## src/rtl/signed_divider_8bit.sv

```systemverilog
// 16-by-8 signed divider: captures operand magnitudes, runs a 16-step unsigned
// restoring division MSB first, then applies truncating-division sign fix-up.
module signed_divider_8bit (
    input  logic        clk,
    input  logic        rst_n,
    input  logic        start,
    input  logic [15:0] Dividend,
    input  logic [7:0]  Divisor,
    output logic [7:0]  Quotient,
    output logic [7:0]  Remainder,
    output logic        busy,
    output logic        done,
    output logic        dbz,
    output logic        ovf
);

    typedef enum logic [1:0] {
        S_IDLE = 2'd0,
        S_CALC = 2'd1,
        S_FIX  = 2'd2,
        S_DONE = 2'd3
    } state_t;

    state_t      state_q, state_d;

    // work_q starts as the dividend magnitude; quotient bits shift in from the LSB
    logic [15:0] work_q, work_d;
    logic [7:0]  dvs_mag_q, dvs_mag_d;
    logic [8:0]  rem_q, rem_d;
    logic [3:0]  cnt_q, cnt_d;
    logic        dvd_neg_q, dvd_neg_d;
    logic        dvs_neg_q, dvs_neg_d;
    logic [7:0]  quo_q, quo_d;
    logic [7:0]  rmd_q, rmd_d;
    logic        dbz_q, dbz_d;
    logic        ovf_q, ovf_d;

    logic [15:0] dvd_mag_in;
    logic [7:0]  dvs_mag_in;
    logic [9:0]  trial;
    logic        trial_neg;
    logic        quo_neg;
    logic [7:0]  quo_signed;
    logic [7:0]  rmd_signed;
    logic        quo_ovf;

    // Magnitudes: the most negative values map onto their unsigned counterparts
    assign dvd_mag_in = Dividend[15] ? (16'd0 - Dividend) : Dividend;
    assign dvs_mag_in = Divisor[7]   ? (8'd0 - Divisor)   : Divisor;

    // One restoring step: partial remainder is at most 127, so the shifted
    // value fits in 9 bits and the 10-bit difference carries a valid sign
    assign trial     = {rem_q, work_q[15]} - {2'b00, dvs_mag_q};
    assign trial_neg = trial[9];

    assign quo_neg    = dvd_neg_q ^ dvs_neg_q;
    assign quo_signed = quo_neg   ? (8'd0 - work_q[7:0]) : work_q[7:0];
    assign rmd_signed = dvd_neg_q ? (8'd0 - rem_q[7:0])  : rem_q[7:0];
    assign quo_ovf    = quo_neg   ? (work_q > 16'd128)   : (work_q > 16'd127);

    // State register and datapath registers
    always_ff @(posedge clk) begin
        if (!rst_n) begin
            state_q   <= S_IDLE;
            work_q    <= 16'd0;
            dvs_mag_q <= 8'd0;
            rem_q     <= 9'd0;
            cnt_q     <= 4'd0;
            dvd_neg_q <= 1'b0;
            dvs_neg_q <= 1'b0;
            quo_q     <= 8'd0;
            rmd_q     <= 8'd0;
            dbz_q     <= 1'b0;
            ovf_q     <= 1'b0;
        end else begin
            state_q   <= state_d;
            work_q    <= work_d;
            dvs_mag_q <= dvs_mag_d;
            rem_q     <= rem_d;
            cnt_q     <= cnt_d;
            dvd_neg_q <= dvd_neg_d;
            dvs_neg_q <= dvs_neg_d;
            quo_q     <= quo_d;
            rmd_q     <= rmd_d;
            dbz_q     <= dbz_d;
            ovf_q     <= ovf_d;
        end
    end

    // Next-state logic
    always_comb begin
        state_d = state_q;
        case (state_q)
            S_IDLE: begin
                if (start) begin
                    state_d = (Divisor == 8'd0) ? S_DONE : S_CALC;
                end
            end
            S_CALC: begin
                if (cnt_q == 4'd15) begin
                    state_d = S_FIX;
                end
            end
            S_FIX:   state_d = S_DONE;
            S_DONE:  state_d = S_IDLE;
            default: state_d = S_IDLE;
        endcase
    end

    // Datapath next-values
    always_comb begin
        work_d    = work_q;
        dvs_mag_d = dvs_mag_q;
        rem_d     = rem_q;
        cnt_d     = cnt_q;
        dvd_neg_d = dvd_neg_q;
        dvs_neg_d = dvs_neg_q;
        quo_d     = quo_q;
        rmd_d     = rmd_q;
        dbz_d     = dbz_q;
        ovf_d     = ovf_q;
        case (state_q)
            S_IDLE: begin
                if (start) begin
                    work_d    = dvd_mag_in;
                    dvs_mag_d = dvs_mag_in;
                    dvd_neg_d = Dividend[15];
                    dvs_neg_d = Divisor[7];
                    rem_d     = 9'd0;
                    cnt_d     = 4'd0;
                    if (Divisor == 8'd0) begin
                        quo_d = 8'h00;
                        rmd_d = 8'h00;
                        dbz_d = 1'b1;
                        ovf_d = 1'b0;
                    end
                end
            end
            S_CALC: begin
                rem_d  = trial_neg ? {rem_q[7:0], work_q[15]} : trial[8:0];
                work_d = {work_q[14:0], ~trial_neg};
                cnt_d  = cnt_q + 4'd1;
            end
            S_FIX: begin
                quo_d = quo_signed;
                rmd_d = rmd_signed;
                dbz_d = 1'b0;
                ovf_d = quo_ovf;
            end
            default: ;
        endcase
    end

    // Output logic
    always_comb begin
        busy = (state_q != S_IDLE);
        done = (state_q == S_DONE);
    end

    assign Quotient  = quo_q;
    assign Remainder = rmd_q;
    assign dbz       = dbz_q;
    assign ovf       = ovf_q;

endmodule

```

## config.mk

```make
export PLATFORM = asap7
export DESIGN_NAME = signed_divider_8bit
export DESIGN_NICKNAME = d
export VERILOG_FILES = /design/src/rtl/signed_divider_8bit.sv
export SDC_FILE = /design/constraint.sdc
export NUM_CORES = 1
export LEC_CHECK = 0
export ABC_CLOCK_PERIOD_IN_PS = 1060
export BUFFER_PORTS_ARGS = -buffer_cell BUFx4_ASAP7_75t_R
export CORE_MARGIN = 1.5
export CORE_UTILIZATION = 30
export CORNER = WC
export DETAILED_ROUTE_END_ITERATION = 12
export GPL_TIMING_DRIVEN = 0
export PLACE_DENSITY = 0.55
export SYNTH_ARGS = -nofsm -noshare
export SYNTH_HDL_FRONTEND = slang
export SYNTH_SLANG_ARGS = --single-unit
```

## constraint.sdc

```tcl
# times in ps, capacitances in fF
create_clock -name clk -period 1060 [get_ports clk]
set_input_delay 159 -clock clk [delete_from_list [all_inputs] [get_ports clk]]
set_output_delay 159 -clock clk [all_outputs]
set_load 3 [all_outputs]
```

Yosys cells after proc, flatten, opt, wreduce, memory -nomap -nowiden. Index checks and enable logic that the tools add are counted.

Flip-flop bits (word level): 59. Input port bits: 27. Output and inout bits: 20. Word-level logic and storage cells: 63.

Add/subtract/negate cells: 6. Order comparisons: 2. Equality and inequality tests: 7. Multiplexer cells: 26. Bitwise logic cells: 2. Reduce and logical (&&, ||, !) cells: 9.

Operators by type and width (number): two-way mux 8 bit (5); two-way mux 16 bit (2); case mux 16 bit (2 select lines) (1); case mux 8 bit (2 select lines) (2); subtractor 1 x 8 -> 8 bit (first input constant) (3); two-way mux 9 bit (2); case mux 9 bit (2 select lines) (1); > comparator 16 x 7 -> 1 bit (second input constant) (1); > comparator 16 x 8 -> 1 bit (second input constant) (1); subtractor 1 x 16 -> 16 bit (first input constant) (1); subtractor 10 x 8 -> 10 bit (1); zero test 8 bit (1); case mux 2 bit (4 select lines) (1); case mux 4 bit (2 select lines) (1); two-way mux 2 bit (3); inequality test 2 bit (second input constant) (3); AND reduction 2 bit (3); nonzero test 2 bit (3); two-way mux 1 bit (5); adder 4 x 1 -> 4 bit (second input constant) (1); == test 2 bit (second input constant) (2); == test 4 bit (second input constant) (1); two-way mux 4 bit (1); case mux 1 bit (2 select lines) (2); other kinds (5) (5).

Depth between registers and ports, before layout. Gate-level depths: netlist of the first run.

Depth after elaboration: 4. Gate-level depth with buffers: 13. Depth with buffers taken out: 10.

Worst setup path after synthesis of the first run. Ideal clock, no wire load.

Path kind: register to register. Start: reg dvs_mag_q[0]. End: reg rem_q[0]. Setup time: 27.3 ps. Arrival: 569.9 ps. Data required time: 1032.7 ps. Setup slack: 462.8 ps. Cell stages (with the launch flop): 14. Path buffers: 3. Clock period less this slack: 597.2 ps. Cells stage by stage: DFFHQNx1 -> INVx1 -> AND2x2 -> FAx1 -> OR2x2 -> AOI221x1 -> AO221x1 -> AO221x1 -> OA211x2 -> BUFx6f -> BUFx12f -> OAI21x1 -> AO32x1 -> BUFx3.

Longest elaborated chain between the ends: 3.

RTL lines: start, declared (RTL line 28) `logic [7:0] dvs_mag_q, dvs_mag_d;`; start signal, assigned (RTL line 78) `dvs_mag_q <= dvs_mag_d;`; subtractor 10 x 8 -> 10 bit (RTL line 53) `assign trial = {rem_q, work_q[15]} - {2'b00, dvs_mag_q};`; two-way mux 9 bit (RTL line 140) `rem_d = trial_neg ? {rem_q[7:0], work_q[15]} : trial[8:0];`; case mux 9 bit (2 select lines) (RTL line 122) `case (state_q)`; end signal, assigned (RTL line 79) `rem_q <= rem_d;`; end, declared (RTL line 29) `logic [8:0] rem_q, rem_d;`.

Every way passes these cells. A chain may end at the register's enable or synchronous reset.

Worst setup path in the final report of the first run.
Start: reg work_q[15]. End: reg rem_q[5].

Longest elaborated chain between the ends: 3.

RTL lines: start, declared (RTL line 27) `logic [15:0] work_q, work_d;`; start signal, assigned (RTL line 77) `work_q <= work_d;`; subtractor 10 x 8 -> 10 bit (RTL line 53); two-way mux 9 bit (RTL line 140); case mux 9 bit (2 select lines) (RTL line 122).

Every way passes these cells.

==> results_dict.tcl, run 1 <==
set metrics [dict create \
    post_drt_wl_per_cell_um 1.95 \
    h-tree-depth 3 \
    hold-worst-slack_ps 103 \
    syn_to_final_growth_pct 17.4 \
    tritoncts "done" \
    place_hpwl_um 917 \
    clk_pin_slew_ps 34 \
    ff_latch_area_sq_um 17.2 \
    synth_comb_area_leader "compound AO/OA/AOI/OAI gates" \
    ys_ff_latch 59 \
    io_pins 47 \
    synth_xor_area_share_pct 11.7 \
    path_cells "AND2x2 -> FAx1 -> OR2x2 -> AOI221x1 -> AO221x1 -> AO221x1 -> OA211x2 -> BUFx6f -> BUFx12f -> OAI21x1 -> AO32x1 -> BUFx3" \
    first_iter_violations 79 \
    grt_start_max_net_pins 12 \
    root_buffer "BUFx4" \
    final_hold_viol_count 0 \
    syn_nets 470 \
    ys_seq_area_share_pct 30.4 \
    slew_headroom_pct 58.6 \
    die_y_um 16.7 \
    setup_slack_ps 421 \
    drv_cap 0 \
    synth_fa_ha_area_share_pct 0.592 \
    slowest_stage "DFFHQNx1" \
    hp-class "reg -> reg" \
    worstSetupStartpoint "work_q[15]" \
    outcome "complete, no violations" \
    ctsHoldBuffers 0 \
    p_int_uw 119 \
    p_switching_uw 48.2 \
    drc 0 \
    p_leak_uw 0.902 \
    p_seq_share_pct 35.4 \
    die-area_sq_um 280 \
    r2r-start "work_q[15]" \
    slew_violations 0 \
    ant_nets 0 \
    rsz0062_at_grt "false" \
    antennaDiodeCount 0 \
    clock-sinks 59 \
    overflow 0 \
    p_per_area_nw_per_um2 2520 \
    pre_cts_ws_ps 426 \
    vias 4022 \
    tns_ps 0 \
    max_stage_delay_ps 114 \
    yosysWarnings 1 \
    worstMarginPinSlew_ps 132 \
    synth_top_area_cell "DFFHQNx1" \
    vias_per_cell 6.67 \
    dr.pass1.iters 4 \
    cts.repair.resized 0 \
    crit_fanout 10 \
    grt_pass1_wl_mm 1.86 \
    pwr-share-clk_pct 31.7 \
    clockBufferDepth 2 \
    cts_setup_buffers 0 \
    syn_area_sq_um 56.7 \
    wl_m3_um 564 \
    finalWeightedCongestion 0.544 \
    rows 50 \
    cts_buffers 9 \
    yosys-top-cells-area "DFFHQNx1 30%, XNOR2x2 11%, AND2x2 5.6%, OA222x2 4.9%, OAI22x1 4.4%" \
    worstSetupEndpointType "flop" \
    dp.cells 587 \
    netlist_instances 442 \
    fmax_mhz 1560 \
    initial_utilization_pct 30.6 \
    synth_flop_cell "DFFHQNx1" \
    multiInputGateArea_sq_um 33.4 \
    n_fill_cell 865 \
    setup_viol 0 \
    grt_usage_pct 5.11 \
    finalCriticalPeriod_ps 639 \
    layout_commonest_cell "DFFHQNx1" \
    synth-compound-area-share_pct 24.8 \
    hold_start "Quotient[1]" \
    port_buffers 45 \
    criticalPathCategory "reg -> reg" \
    drt-total-wl_mm 1.18 \
    insertion_delay_ps 91 \
    drive_gt1_share_pct 48.3 \
    arrival_ps 712 \
    synth.top_cell.area_share_pct 30.4 \
    avgSynthCellArea_sq_um 0.128 \
    grt_pass1_vias 3686 \
    yosysUniqueCellTypes 40 \
    core_sq_um 185 \
    final_util_pct 35.9 \
    fin_skew_ps 5.96 \
    peakVddDrop_mv 0.882 \
    final_cell_mix "59 x DFFHQNx1, 54 x BUFx4, 47 x INVx1" \
    stdcell_count 603 \
    die_x_um 16.7 \
    synthArstFlopShare_pct 0 \
    m2Wirelength_um 506 \
    startpoint_type "flop" \
    fin_nets 526 \
    min_period_over_period_pct 60.3 \
    cpMostUsedCell "AO221x1" \
    p_comb_share_pct 33.0 \
    wl_m4_um 73 \
    switching_share_pct 28.7 \
    cp.required_ps 1133 \
    yosys.area_share.simple_pct 21.9 \
]
==> worst paths after layout <==
path	slack, ps	depth (start not counted)	to
worst max-delay path	421	12	rem_q[5]
worst min-delay path	103	2	Quotient[1]
worst max register to register	421	12	rem_q[5]
worst min register to register	103	2	Quotient[1]
==> synthesized netlist by cell type, drive strengths merged, types with 12 or more instances <==
library cell	n
DFFHQN	59
INV	49
BUF	42
XNOR2	40
AND2	36
NOR2	28
OR3	22
NAND2	17
OAI22	17
OA21	16
OA222	16
AND3	14
OA211	14
AO21	13
OR2	12
==> cells by family (layout without fill, tap and decap cells) <==
logic type      count (synthesis)  in the layout
xor+xnor                       41             41
simple gates                  139            139
fa+ha+maj                       2              2
compound gates                110            110
buf+inv                        91            152
flops                          59             59
==> state kept, by name, indices dropped and copies added (netlist names), 2 cells and up <==
register   count
cnt_q          4
state_q        2
Remainder      8
dvs_mag_q      8
work_q        16
rem_q          9
Quotient       8
==> worst max-delay path: cells and delay by family (launching register included) <==
kind,cells,cell delay (ps)
buffers and inverters,3,92
AOI/OAI and AO/OA,6,256
adders and majority gates,1,51
DFF,1,114
and+or+nand+nor,2,103
==> per-stage QoR <==
step                cell area [sq um]  total power, uW
floorplan                        56.7              108
global placement                 64.2              116
detailed placement               64.2              117
CTS                              66.5              169
global route                     66.5              173
finish                           66.5              168
==> power groups by stage <==
stage          Combinational, uW  Clock (uW)  Sequential, uW
2_1_floorplan               47.7           0            60.8
3_3_place_gp                55.1           0            61.3
3_5_place_dp                55.4           0            61.3
4_1_cts                     55.6        53.7            59.3
5_1_grt                     58.0        55.5            59.5
6_report                    55.3        53.1            59.3
==> per-layer routing <==
metal | GRT usage, % | share of wire, % | vias up
M7 | 0 | 0 | -
M6 | 0 | 0 | 0
M5 | 1.69 | 2.8 | 0
M4 | 1.51 | 6.2 | 43
M3 | 9.93 | 48 | 144
M2 | 11.8 | 43 | 2208
M1 | - | - | 1627
==> area by class of cell <==
cell class	count	share of cell area, %
buffer	42	5.78
tap	100	4.38
timing repair buffer	45	6.90
sequential	59	25.9
clock buffer	13	3.18
multi-input combinational	292	50.2
clock inverter	3	0.372
inverter	49	3.31
Note: power is estimated with default switching activity, not from simulation.
==> inputs of run 2 (changes only) <==
- ABC_CLOCK_PERIOD_IN_PS: 1060 -> 625
- clock period: 1060 -> 625 ps (I/O delays scaled with it)
==> run 2 against run 1 <==
  * Sequential power increased by 69%
  * Die area unchanged
  * Worst setup slack got worse by 400 ps
  * First-iteration DRC count decreased by 15%
  * Cell area increased by 0.46%
  * Clock skew increased by 0.17 ps
  * Flip-flop and latch count unchanged
  * Clock power increased by 69%
  * Fmax increased by 5.5%
  * Non-clock buffer count increased by 5
  * Critical endpoint unchanged
  * Largest cell class unchanged
==> results_dict.tcl, run 2 (synthesized netlist as in run 1, its figures left out) <==
set metrics [dict create \
    m2Wirelength_um 512 \
    drv_cap 0 \
    cpMostUsedCell "AO221x1" \
    startpoint_type "flop" \
    vias_per_cell 6.66 \
    criticalPathCategory "reg -> reg" \
    fin_nets 531 \
    die_x_um 16.7 \
    outcome "complete, no violations" \
    final_util_pct 36.1 \
    min_period_over_period_pct 96.9 \
    dp.cells 587 \
    drc 0 \
    grt_pass1_wl_mm 1.87 \
    dr.pass1.iters 3 \
    grt_pass1_vias 3706 \
    insertion_delay_ps 91 \
    fmax_mhz 1650 \
    worstMarginPinSlew_ps 131 \
    tritoncts "done" \
    critical_path_buf_inv_count 3 \
    wl_m3_um 570 \
    hp-class "in -> reg" \
    die_y_um 16.7 \
    grt_usage_pct 5.14 \
    port_buffers 45 \
    overflow 0 \
    grt_start_max_net_pins 12 \
    layout_commonest_cell "DFFHQNx1" \
    rows 50 \
    initial_utilization_pct 30.6 \
    h-tree-depth 3 \
    p_leak_uw 0.907 \
    root_buffer "BUFx4" \
    ff_latch_area_sq_um 17.2 \
    syn_to_final_growth_pct 18.0 \
    max_stage_delay_ps 84 \
    ctsHoldBuffers 0 \
    drt-total-wl_mm 1.19 \
    ant_nets 0 \
    wl_m4_um 69 \
    place_hpwl_um 917 \
    slew_headroom_pct 59.1 \
    final_hold_viol_count 0 \
    clk_pin_slew_ps 34 \
    finalPower_uw 283 \
    setup_viol 0 \
    core_sq_um 185 \
    finalCriticalPeriod_ps 606 \
    p_per_area_nw_per_um2 4230 \
    antennaDiodeCount 0 \
    path_cells "INVx1 -> AND2x2 -> FAx1 -> OR2x2 -> AOI221x1 -> AO221x1 -> AO221x1 -> OA211x2 -> BUFx12f -> OAI21x1 -> AO32x1 -> BUFx3" \
    io_pins 47 \
    die-area_sq_um 280 \
    cts_buffers 9 \
    reg_top3 "work_q: 16 flops, rem_q: 9 flops" \
    multiInputGateArea_sq_um 33.4 \
    drive_gt1_share_pct 49.0 \
    arrival_ps 678 \
    vias 4049 \
    cp_top_family "compound AO/OA/AOI/OAI gates" \
    clock-sinks 59 \
    crit_fanout 10 \
    final_cell_mix "58 x DFFHQNx1, 54 x BUFx4, 47 x INVx1" \
    first_iter_violations 67 \
    worstSetupEndpointType "flop" \
    slowest_stage "DFFHQNx1" \
    top_register "work_q" \
    slew_violations 0 \
    cp.required_ps 698 \
    peakVddDrop_mv 1.48 \
    finalWeightedCongestion 0.544 \
    largest_reg_flops 16 \
    stdcell_count 608 \
    post_drt_wl_per_cell_um 1.95 \
    fin_skew_ps 6.13 \
    n_fill_cell 870 \
    rsz0062_at_grt "true" \
    clockBufferDepth 2 \
]
==> run 2: cell types whose count changed in the layout (fill, tap and decap cells not counted) <==
cell,before,now
BUFx6f,4,3
BUFx2,28,34
DFFHQNx1,59,58
DFFHQNx2,0,1
==> run 2: cell type report <==
type                    instances  share of cell area (%)
clock inverters                 3                   0.371
flip-flops and latches         59                    25.8
well taps                     100                    4.36
multi-input cells             292                    50.0
clock buffers                  13                    3.16
inverters                      49                    3.29
plain buffers                  41                    5.54
repair buffers                 51                    7.52
==> run 2: final timing paths <==
path	slack [ps]	cells past startpoint	endpoint	startpoint
worst max-delay path	19	12	rem_q[5]	dvs_mag_q[0]
worst min-delay path	76	4	work_q[15]	Dividend[14]
worst max register to register	19	12	rem_q[5]	dvs_mag_q[0]
worst min register to register	103	2	Quotient[1]	Quotient[1]
==> run 2: tightest hold or removal path: stages <==
cell	delay [ps]
BUFx4	30
OR3x1	23
OA222x2	33
NOR2x1	12
==> run 2: through the flow <==
| stage | hold slack, ps | instance area, sq um | worst slack [ps] | setup TNS (ps) |
|---|---|---|---|---|
| after floorplan | 99.0 | 56.7 | 27.8 | 0 |
| after global placement | 103 | 64.2 | -8.83 | -37.8 |
| after detailed placement | 103 | 64.2 | -8.51 | -37.5 |
| after CTS | 72.6 | 66.7 | 1.98 | 0 |
| after global routing | 72.2 | 66.8 | -5.50 | -9.74 |
| final | 76.4 | 66.8 | 19.3 | 0 |
==> run 2: where the power goes <==
part / internal, uW / total, uW / switching [uW]
clock: 54.6 / 90.0 / 35.4
combinational: 50.6 / 92.7 / 41.4
sequential: 95.1 / 100 / 4.98
total: 200 / 283 / 81.7
==> run 2: timing repair <==
item	CTS	global route
setup buffers	2	4
pin swaps	0	5
resized for setup	1	0
endpoints found under the setup margin	7	6
==> run 2: layer usage <==
metal	global-route usage [%]	up-vias	part of all wire, %
M1	-	1637	-
M2	11.7	2240	43
M3	10.0	130	48
M4	1.54	42	5.8
M5	1.69	0	2.8
M6	0	0	0
M7	0	-	0
==> inputs of run 3 (changes only) <==
- ABC_CLOCK_PERIOD_IN_PS: 625 -> 590
- CTS_CLUSTER_DIAMETER: unset -> 40
- clock period: 625 -> 590 ps (I/O delays scaled with it)
==> run 3 against run 2 <==
  * Hold slack worse by 5.3 ps
  * Critical path depth is 1 lower
  * Clock skew is 0.26 ps lower
  * Die area stayed put
  * Sequential share of layout area is 0.062 points lower
  * Non-clock buffer count is 2 lower
  * Power is 11% higher
  * Global-route usage is 0.10 points higher
  * Largest power group unchanged
  * Cell area is 0.24% higher
  * Fmax is 3.6% higher
==> results_dict.tcl, run 3 (synthesized netlist as in run 1, its figures left out) <==
set metrics [dict create \
    outcome "complete, no violations" \
    slew_violations 0 \
    clock-sinks 59 \
    vias 4043 \
    dr.pass1.iters 4 \
    grt_pass1_wl_mm 1.90 \
    drt-total-wl_mm 1.20 \
    initial_utilization_pct 30.6 \
    cts_buffers 9 \
    wl_m4_um 72 \
    hold_depth 4 \
    insertion_delay_ps 92 \
    tritoncts "done" \
    antennaDiodeCount 0 \
    core_sq_um 185 \
    setup_viol 0 \
    grt_pass1_vias 3765 \
    p_per_area_nw_per_um2 4670 \
    min_period_over_period_pct 99.1 \
    vias_per_cell 6.67 \
    drv_cap 0 \
    h-tree-depth 3 \
    worstSetupEndpointType "flop" \
    arrival_ps 674 \
    multiInputGateArea_sq_um 33.4 \
    slowest_stage "DFFHQNx1" \
    wl_m3_um 577 \
    place_hpwl_um 924 \
    fmax_mhz 1710 \
    p_leak_uw 0.902 \
    final_cell_mix "58 x DFFHQNx1, 54 x BUFx4, 47 x INVx1" \
    final_hold_viol_count 0 \
    n_fill_cell 897 \
    overflow 0 \
    max_stage_delay_ps 84 \
    m2Wirelength_um 509 \
    top_register "work_q" \
    startpoint_type "flop" \
    die_x_um 16.7 \
    first_iter_violations 120 \
    tns_ps 0 \
    die_y_um 16.7 \
    root_buffer "BUFx4" \
    worstMarginPinSlew_ps 130 \
    finalWeightedCongestion 0.540 \
    criticalPathCategory "reg -> reg" \
    grt_usage_pct 5.24 \
    drive_gt1_share_pct 48.8 \
    fin_skew_ps 5.87 \
    cp_top_family "compound AO/OA/AOI/OAI gates" \
    worst-path-stages 11 \
    finalCriticalPeriod_ps 585 \
    io_pins 47 \
    clk_pin_slew_ps 32 \
    ff_latch_area_sq_um 17.2 \
    fin_nets 529 \
    slew_headroom_pct 59.4 \
    rows 50 \
    hold-worst-slack_ps 71.1 \
    cp.required_ps 679 \
    hp-class "in -> reg" \
    rsz0062_at_grt "true" \
    path_cells "INVx1 -> AND2x2 -> FAx1 -> OR2x2 -> AOI221x1 -> AO221x1 -> AO221x1 -> OA211x2 -> BUFx4f -> AO32x1 -> AO21x2" \
    clockBufferDepth 2 \
    peakVddDrop_mv 1.35 \
    die-area_sq_um 280 \
    r2r_cells 11 \
    cpMostUsedCell "AO221x1" \
    port_buffers 45 \
    largest_reg_flops 16 \
    crit_fanout 7 \
    post_drt_wl_per_cell_um 1.97 \
    ant_nets 0 \
    critical_path_buf_inv_count 2 \
    layout_commonest_cell "DFFHQNx1" \
    reg_top3 "work_q: 16 flops, rem_q: 9 flops" \
    grt_start_max_net_pins 12 \
    syn_to_final_growth_pct 18.2 \
    drc 0 \
]
[run 3: changes by cell type in the layout (fill, tap and decap cells not counted), sizes merged]
cell,previous run,this run
BUF,105,104
INV,52,51
[run 3: layout make-up]
class	instances	share of cell area, %
multi-input combinational	292	49.9
sequential	59	25.7
timing repair buffer	55	8.20
buffer	35	4.74
tap	100	4.35
clock buffer	14	3.59
inverter	49	3.29
clock inverter	2	0.261
[run 3: timing repair]
action                                  4_1_cts  5_1_grt
hold buffers                                  0        0
pin swaps                                     4       13
endpoints found under the setup margin        9        8
resized for setup                             1        5
gates cloned                                  0        1
setup buffers                                 4        5
[run 3: final timing paths]
| check | from | end | slack [ps] |
|---|---|---|---|
| setup / recovery | dvs_mag_q[0] | rem_q[7] | 5 |
| hold reg to reg | Quotient[2] | Quotient[2] | 103 |
| hold / removal | Dividend[14] | work_q[15] | 71 |
| setup reg to reg | dvs_mag_q[0] | rem_q[7] | 5 |
[run 3: worst register-to-register path: cells and delay by family (launching register included)]
kind | cells | stage delay, ps
adder cells (fa/ha/maj) | 1 | 45
AO/OA/AOI/OAI | 6 | 300
buffers and inverters | 2 | 69
flip-flops | 1 | 84
AND/OR/NAND/NOR | 2 | 84
[run 3: per-stage QoR]
stage                     instances  worst slack [ps]  util [%]  instance area, sq um  power (uW)
after floorplan                 442             -6.71         -                  56.7         194
after global placement          587             -40.2      34.7                  64.2         208
after detailed placement        587             -40.8      34.7                  64.2         209
after CTS                       606             -7.72      36.1                  66.9         308
after global routing            606             -6.34      36.2                  67.0         323
final                           606              5.31      36.2                  67.0         313
[run 3: where the power goes]
part / internal (uW) / total, uW / switching [uW]
clock network: 66.0 / 103 / 36.9
registers: 101 / 106 / 5.27
logic: 58.2 / 104 / 45.2
total: 225 / 313 / 87.4
[run 3: routing by layer]
| layer | track usage, % | part of all wire, % |
|---|---|---|
| M2 | 11.7 | 43 |
| M3 | 10.3 | 48 |
| M4 | 1.47 | 6.0 |
| M5 | 2.05 | 2.8 |
| M6 | 0 | 0 |
| M7 | 0 | 0 |
